### src/rtl/if_id_queue.sv
// -----------------------------------------------------------------------------
// if_id_queue
//
// Instruction queue between the Fetch and Decode stages of a 5-stage MIPS
// pipeline. Fetched {instr, pc} pairs are held in a small circular buffer and
// presented to Decode in strict FIFO order. Decode stalls are absorbed until
// the buffer is full, and then back-pressure is applied to Fetch's PC enable.
// A one-cycle flush discards everything for pipeline redirects.
//
// Parameters
//   DEPTH     number of entries (power of two, >= 2)
//   RESET_PC  pc_d value out of reset / after flush while nothing was popped
//
// Ports
//   clk      in   pipeline clock, rising edge
//   reset    in   asynchronous, active-low reset
//   instr_f  in   32-bit instruction from Fetch
//   pc_f     in   32-bit PC of instr_f
//   valid_f  in   instr_f/pc_f carry a real fetched word
//   ready_f  out  queue can accept a word (Fetch PC enable)
//   instr_d  out  head instruction to Decode (nop when empty)
//   pc_d     out  PC of head instruction (last popped PC when empty)
//   pc8_d    out  pc_d + 8, link address for jal/jalr
//   valid_d  out  head entry is valid
//   ready_d  in   Decode accepts the head this cycle
//   flush    in   discard all queued and incoming words
//   count    out  number of valid entries
// -----------------------------------------------------------------------------
module if_id_queue #(
  parameter int          DEPTH    = 2,
  parameter logic [31:0] RESET_PC = 32'h0000_3000
) (
  input  logic                         clk,
  input  logic                         reset,
  input  logic [31:0]                  instr_f,
  input  logic [31:0]                  pc_f,
  input  logic                         valid_f,
  output logic                         ready_f,
  output logic [31:0]                  instr_d,
  output logic [31:0]                  pc_d,
  output logic [31:0]                  pc8_d,
  output logic                         valid_d,
  input  logic                         ready_d,
  input  logic                         flush,
  output logic [$clog2(DEPTH+1)-1:0]   count
);

  localparam int PW = $clog2(DEPTH);
  localparam int CW = $clog2(DEPTH+1);

  logic [31:0]   mem_instr [DEPTH];
  logic [31:0]   mem_pc    [DEPTH];
  logic [PW-1:0] head;
  logic [PW-1:0] tail;
  logic [CW-1:0] cnt;
  logic [31:0]   held_pc;
  logic          push;
  logic          pop;

  // ready_f depends only on the registered count, so Decode's ready_d never
  // reaches Fetch combinationally; a pop frees space from the next cycle.
  assign ready_f = (cnt != CW'(DEPTH));
  assign valid_d = (cnt != '0);
  assign count   = cnt;

  assign push = valid_f && ready_f && !flush;
  assign pop  = valid_d && ready_d && !flush;

  assign instr_d = valid_d ? mem_instr[head] : 32'h0000_0000;
  assign pc_d    = valid_d ? mem_pc[head]    : held_pc;
  assign pc8_d   = pc_d + 32'd8;

  // Storage carries data only; its contents are meaningless until written,
  // so it is not reset.
  always_ff @(posedge clk) begin
    if (push) begin
      mem_instr[tail] <= instr_f;
      mem_pc[tail]    <= pc_f;
    end
  end

  // Pointers wrap naturally because DEPTH is a power of two.
  always_ff @(posedge clk or negedge reset) begin
    if (!reset) begin
      head    <= '0;
      tail    <= '0;
      cnt     <= '0;
      held_pc <= RESET_PC;
    end else if (flush) begin
      head    <= '0;
      tail    <= '0;
      cnt     <= '0;
      held_pc <= RESET_PC;
    end else begin
      if (push) begin
        tail <= tail + PW'(1);
      end
      if (pop) begin
        head    <= head + PW'(1);
        // Remember the departing PC so pc_d holds steady once the queue drains.
        held_pc <= mem_pc[head];
      end
      unique case ({push, pop})
        2'b10:   cnt <= cnt + CW'(1);
        2'b01:   cnt <= cnt - CW'(1);
        default: cnt <= cnt;
      endcase
    end
  end

endmodule

### config.mk
export PLATFORM = asap7
export DESIGN_NAME = if_id_queue
export DESIGN_NICKNAME = d
export VERILOG_FILES = /design/src/rtl/if_id_queue.sv
export SDC_FILE = /design/constraint.sdc
export NUM_CORES = 1
export LEC_CHECK = 0
export BUFFER_PORTS_ARGS = -buffer_cell BUFx2_ASAP7_75t_R
export CAP_MARGIN = 5
export CORE_MARGIN = 0.5
export CORE_UTILIZATION = 55
export CORNER = BC
export DETAILED_ROUTE_END_ITERATION = 6
export HOLD_SLACK_MARGIN = 10.0
export MAX_ROUTING_LAYER = M5
export PLACE_DENSITY = 0.8
export SYNTH_ARGS = -nofsm -noshare
export SYNTH_HDL_FRONTEND = slang
export SYNTH_SLANG_ARGS = --single-unit
### constraint.sdc
# times in ps, capacitances in fF
create_clock -name clk -period 600 [get_ports clk]
set_input_delay 120 -clock clk [delete_from_list [all_inputs] [get_ports clk]]
set_output_delay 120 -clock clk [all_outputs]
set_load 0.5 [all_outputs]
==> results_dict.tcl, run 1 <==
set metrics [dict create \
    status "finished clean" \
    synthFlopType "DFFHQNx1" \
    multi_input_area_sq_um 59.3 \
    irDropWorstVdd_mv 2.88 \
    drv_cap 0 \
    cts_htree_levels 4 \
    gp_congestion 0.608 \
    final_max_slew_viol_count 0 \
    pwr-share-clk_pct 31.0 \
    io_pins 169 \
    final_common_cell "BUFx2" \
    fmax_ghz 1.80 \
    routedWlPerCell_um 1.87 \
    p_seq_share_pct 42.2 \
    drt_wl_total_um 2190 \
    worstPathMaxFanout 42 \
    synth_comb_area_leader "compound AO/OA/AOI/OAI gates" \
    clock_latency_ps 65 \
    ant_nets 0 \
    cts_setup_buffers 0 \
    vias 8123 \
    cp-start-kind "flip-flop" \
    syn_avg_cell_area_sq_um 0.133 \
    die_y_um 15.7 \
    power_mw 1.40 \
    hold_viol 0 \
    synthAdderAreaFrac_pct 0 \
    dp.cells 1138 \
    clk_pin_slew_ps 12 \
    die_x_um 15.7 \
    core_area_sq_um 213 \
    combPwrFrac_pct 26.8 \
    p_leak_nw 78.6 \
    yosysWarnings 1 \
    synthSimpleGateAreaFrac_pct 22.6 \
    overflow 0 \
    grt_usage_pct 14.3 \
    layout.cells.non_filler 1169 \
    setup_viol 0 \
    synthToLayoutAreaGrowth_pct 14.9 \
    ys_async_sr_fraction_pct 22.0 \
    place_hpwl_um 1520 \
    fin_crit_ps 556 \
    synth_cell_types 39 \
    clkSinkCount 164 \
    synth-seq-area-share_pct 42.9 \
    vias_per_cell 6.95 \
    drc 0 \
    firstDrtPassIters 4 \
    drt_iter0_drc 193 \
    rsz0062_at_grt "no" \
    power.density_nw_per_um2 10200 \
    top_layer "M5" \
    drive_gt1_share_pct 33.3 \
    finalSetupTns_ps 0 \
    m3RoutedLength_um 1020 \
    hp-class "reg -> reg" \
    cts_tree "built" \
    critPathArrivalTime_ps 436 \
    clock_path_buffers 2 \
    synth-xor-area-share_pct 2.18 \
    grt_max_degree 101 \
    crit_required_ps 480 \
    whs_ps 38.5 \
    initial_core_util_pct 55.7 \
    critPathKind "reg -> out" \
    worst_pin_slew_ps 230 \
    cp-end-kind "output port" \
    synth_seq_cells 164 \
    p_int_mw 1.00 \
    n_fill_cell 1147 \
    cts_buffers 17 \
    area.sequential_sq_um 51.0 \
    layout_common_cells "BUFx2, AO21x1, NOR2x1" \
    slew_headroom_pct 28.0 \
    grt_pass1_wl_um 3540 \
    clockRootBuffer "BUFx4" \
    syn_inst 897 \
    drt-m2-wl_um 833 \
    grt_pass1_vias 7411 \
    p_sw_share_pct 28.2 \
    p_switching_mw 0.394 \
    synth_compound_area_share_pct 25.1 \
    post-route-period-util_pct 92.7 \
    wl_m4_um 259 \
    cts_hold_buf 0 \
    antenna_cells 0 \
    fin_nets 1118 \
    clock_skew_ps 6.65 \
    cts_resized 0 \
    rows 54 \
    fp.dieArea_sq_um 246 \
    port_buffers 168 \
    synth_area_sq_um 119 \
]
-- Yosys cell counts, types with 2 or more instances --
cell,count,area [sq um]
NOR2x1,160,14.0
OR3x1,3,0.262
OA22x2,3,0.437
AND3x1,7,0.612
DFFASRHQNx1,36,13.6
NAND2x1,50,4.37
OA222x2,3,0.525
OR2x2,28,2.45
BUFx3,4,0.350
OA21x2,11,1.12
INVx3,2,0.146
INVx1,51,2.23
AO221x1,8,1.17
AND2x2,34,2.97
AND4x1,6,0.612
BUFx6f,4,0.583
OAI21x1,11,1.28
BUFx2,69,5.03
NAND2x2,2,0.292
AND5x1,2,0.233
AOI211x1,2,0.350
XOR2x2,13,2.08
DFFHQNx1,128,37.3
AO21x1,166,14.5
AOI21x1,16,1.87
AOI22x1,5,0.729
OA211x2,42,4.90
OAI22x1,20,2.92
-- cell families (layout without fill, tap and decap cells) --
group,count (synthesis),count (layout)
and+or+nand+nor,298,298
AOI/OAI and AO/OA,287,287
DFF,164,164
buffers and inverters,131,260
xor gates and xnor gates,16,16
other,1,36
-- routing by layer --
metal	vias up	track usage [%]
M1	3255	-
M2	4265	26.6
M3	513	20.7
M4	90	3.71
M5	0	3.21
M6	0	-
M7	-	-
-- registers in the layout, summed over array words and instances, names as in the netlist --
register / flops
count: 2
head: 1
held_pc: 32
mem_instr: 64
mem_pc: 64
tail: 1
-- final cells by class --
type | instances | area share [%]
inverters | 53 | 1.74
clock buffers | 28 | 4.30
well taps | 108 | 2.31
multi-input cells | 601 | 43.4
flip-flops and latches | 164 | 37.3
clock inverters | 3 | 0.181
tie cells | 36 | 1.15
repair buffers | 176 | 9.61
-- critical path, stage by stage (launching register included) --
cell and delay [ps]:
DFFASRHQNx1 70, AND2x4 37, INVx3 41, BUFx3 45
OA211x2 29, OR2x2 20, AND4x1 25, AND5x1 30
AND4x1 31, XOR2x1 17, BUFx2 14
-- per-stage QoR --
stage	worst slack, ps	util [%]	cell area, sq um
floorplan	231	-	120
global placement	118	61.1	130
detailed placement	114	61.1	130
CTS	47.7	64.0	137
global route	27.1	64.0	137
finish	44.0	64.0	137
-- path summary, 6_finish.rpt --
kind | startpoint | cells after the start | end | slack (ps)
max | count[0]$_DFFE_PN0P_ | 10 | pc8_d[31] | 44
min | held_pc[7]$_DFFE_PN0P_ | 1 | held_pc[7]$_DFFE_PN0P_ | 39
max reg2reg | count[1]$_DFFE_PN0P_ | 6 | mem_pc[0][16]$_DFFE_PP_ | 252
min reg2reg | held_pc[7]$_DFFE_PN0P_ | 1 | held_pc[7]$_DFFE_PN0P_ | 39
max in group asynchronous | reset | 1 | held_pc[13]$_DFFE_PN1P_ | 467
min in group asynchronous | reset | 1 | held_pc[9]$_DFFE_PN0P_ | 80
-- power groups by stage --
stage	logic (mW)	clock network (mW)	registers (mW)
2_1_floorplan	0.311	0	0.592
6_report	0.375	0.434	0.590
4_1_cts	0.376	0.436	0.590
5_1_grt	0.394	0.449	0.595
3_3_place_gp	0.371	0	0.600
3_5_place_dp	0.374	0	0.600
No activity file was read; power rests on OpenSTA's default activity.
==> inputs of run 2 (changes only) <==
Settings changed: CELL_PAD_IN_SITES_DETAIL_PLACEMENT from default to 1, CELL_PAD_IN_SITES_GLOBAL_PLACEMENT from default to 1, CORE_UTILIZATION 55 to 48, PLACE_DENSITY 0.8 to default, PLACE_DENSITY_LB_ADDON from default to 0.1.
==> results_dict.tcl, run 2 (synthesis results as in run 1) <==
set metrics [dict create \
    status "finished clean" \
    die_y_um 16.7 \
    clk_pin_slew_ps 14 \
    vias_per_cell 6.84 \
    hp-class "reg -> reg" \
    grt_pass1_wl_um 3820 \
    cts_buffers 17 \
    hold-path-cell-count 1 \
    drive_gt1_share_pct 33.2 \
    fin_util_pct 56.0 \
    cts_hold_buf 0 \
    cts_setup_buffers 0 \
    drv_cap 0 \
    ant_nets 0 \
    port_buffers 168 \
    path_buf_inv 2 \
    initial_core_util_pct 48.5 \
    finalSetupTns_ps 0 \
    irDropWorstVdd_mv 3.33 \
    slew_headroom_pct 32.2 \
    crit_path_top_delay_cell "DFFASRHQNx1" \
    grt_pass1_vias 8004 \
    dpl_cell_area_sq_um 131 \
    reg_top3 "mem_instr (64), mem_pc (64), held_pc (32)" \
    wl_m4_um 202 \
    layout_common_cells "BUFx2, AO21x1, NOR2x1" \
    power.density_nw_per_um2 10000 \
    hold_viol 0 \
    clkSinkCount 164 \
    crit_required_ps 480 \
    die_x_um 16.7 \
    fmax_ghz 1.81 \
    cts_htree_levels 4 \
    io_pins 169 \
    min_from "held_pc[28]$_DFFE_PN0P_" \
    drt_iter0_drc 226 \
    drc 0 \
    core_area_sq_um 245 \
    cpPeakStageDelay_ps 73 \
    firstDrtPassIters 3 \
    vias 8039 \
    rows 58 \
    power_mw 1.38 \
    critPathKind "reg -> out" \
    clock_latency_ps 64 \
    rsz0062_at_grt "no" \
    dp_slack_ps 115 \
    worstPathCellList "AND2x4 -> INVx3 -> OA211x2 -> OA222x2 -> AND4x1 -> AND3x1 -> XOR2x2 -> BUFx2" \
    cp-start-kind "flip-flop" \
    gp_congestion 0.600 \
    antenna_cells 0 \
    final_max_slew_viol_count 0 \
    fin_ws_ps 46.5 \
    critPathArrivalTime_ps 434 \
    grt_usage_pct 13.5 \
    worstRegToRegCells 6 \
    drt_wl_total_um 2360 \
    worstPathMaxFanout 45 \
    timing.rr.start "count[0]$_DFFE_PN0P_" \
    cp-end-kind "output port" \
    routedWlPerCell_um 2.01 \
    synthToLayoutAreaGrowth_pct 15.6 \
    path_delay_family "simple AND/OR/NAND/NOR gates" \
    overflow 0 \
    clock_path_buffers 2 \
    place_hpwl_um 1630 \
    clockRootBuffer "BUFx4" \
    worstHoldEndpoint "held_pc[28]$_DFFE_PN0P_" \
    setup_viol 0 \
    ff2ff_setup_slack_ps 264 \
    worst_pin_slew_ps 217 \
    fin_crit_ps 554 \
    post-route-period-util_pct 92.3 \
    p_leak_nw 78.1 \
    r2r-end "held_pc[26]$_DFFE_PN0P_" \
    fin_nets 1117 \
    final_area_sq_um 137 \
    fp.dieArea_sq_um 280 \
    cts_tree "built" \
    cts_resized 0 \
    grt_max_degree 117 \
    final_common_cell "BUFx2" \
    clock_skew_ps 6.27 \
    drt-m2-wl_um 993 \
    m3RoutedLength_um 1100 \
]
[run 2: changes by cell type in the layout (fill, tap and decap cells not counted)]
| cell | change |
|---|---|
| INVx5 | -1 |
| INVx6 | +3 |
| CKINVDCx8 | +1 |
| CKINVDCx6p67 | +3 |
| BUFx24 | -1 |
| BUFx4f | -3 |
| CKINVDCx5p33 | +1 |
| BUFx3 | -2 |
| BUFx12 | -2 |
| INVx3 | +1 |
| BUFx2 | -2 |
| BUFx6f | +1 |
[run 2: worst reg2reg max path, stage by stage, from the launching register on]
cell	delay [ps]
DFFASRHQNx1	73
AND2x4	38
INVx3	41
AO21x1	93
BUFx3	50
NOR2x1	14
AO21x1	13
[run 2: per-stage QoR]
step                      instances  hold slack (ps)
after detailed placement       1145             38.1
final                          1176             38.6
after global routing           1176             39.3
after floorplan                 932             37.1
after global placement         1145             38.1
after CTS                      1176             38.6
[run 2: area by class of cell]
type                            instances  area, sq um
Inverter                               53         2.38
Clock inverter                         11         2.26
Sequential cell                       164         51.0
Timing Repair Buffer                  175         13.1
Tap cell                              116         3.38
Fill cell                            1766          108
Clock buffer                           20         4.48
Tie cell                               36         1.57
Multi-Input combinational cell        601         59.3
[run 2: per-layer routing]
| metal | track usage (%) | up-vias | share of wire [%] |
|---|---|---|---|
| M7 | - | - | 0 |
| M6 | - | 0 | 0 |
| M5 | 2.65 | 0 | 3.0 |
| M4 | 3.97 | 89 | 8.5 |
| M3 | 20.0 | 374 | 46 |
| M2 | 24.6 | 4324 | 42 |
| M1 | - | 3252 | - |
[run 2: worst max path at each step]
stage                    startpoint  depth (start not counted)        end
2_1_floorplan  count[0]$_DFFE_PN0P_                          9  pc8_d[28]
3_3_place_gp   count[0]$_DFFE_PN0P_                          8  pc8_d[24]
3_5_place_dp   count[0]$_DFFE_PN0P_                          9  pc8_d[25]
4_1_cts        count[0]$_DFFE_PN0P_                          9  pc8_d[25]
5_1_grt        count[0]$_DFFE_PN0P_                          9  pc8_d[25]
6_report       count[0]$_DFFE_PN0P_                          8  pc8_d[24]
[run 2: power breakdown]
group	total (mW)	leakage, nW	switching [mW]	internal (mW)
Combinational	0.376	49.1	0.168	0.208
Sequential	0.588	23.6	0.0698	0.519
Clock	0.414	5.37	0.185	0.229
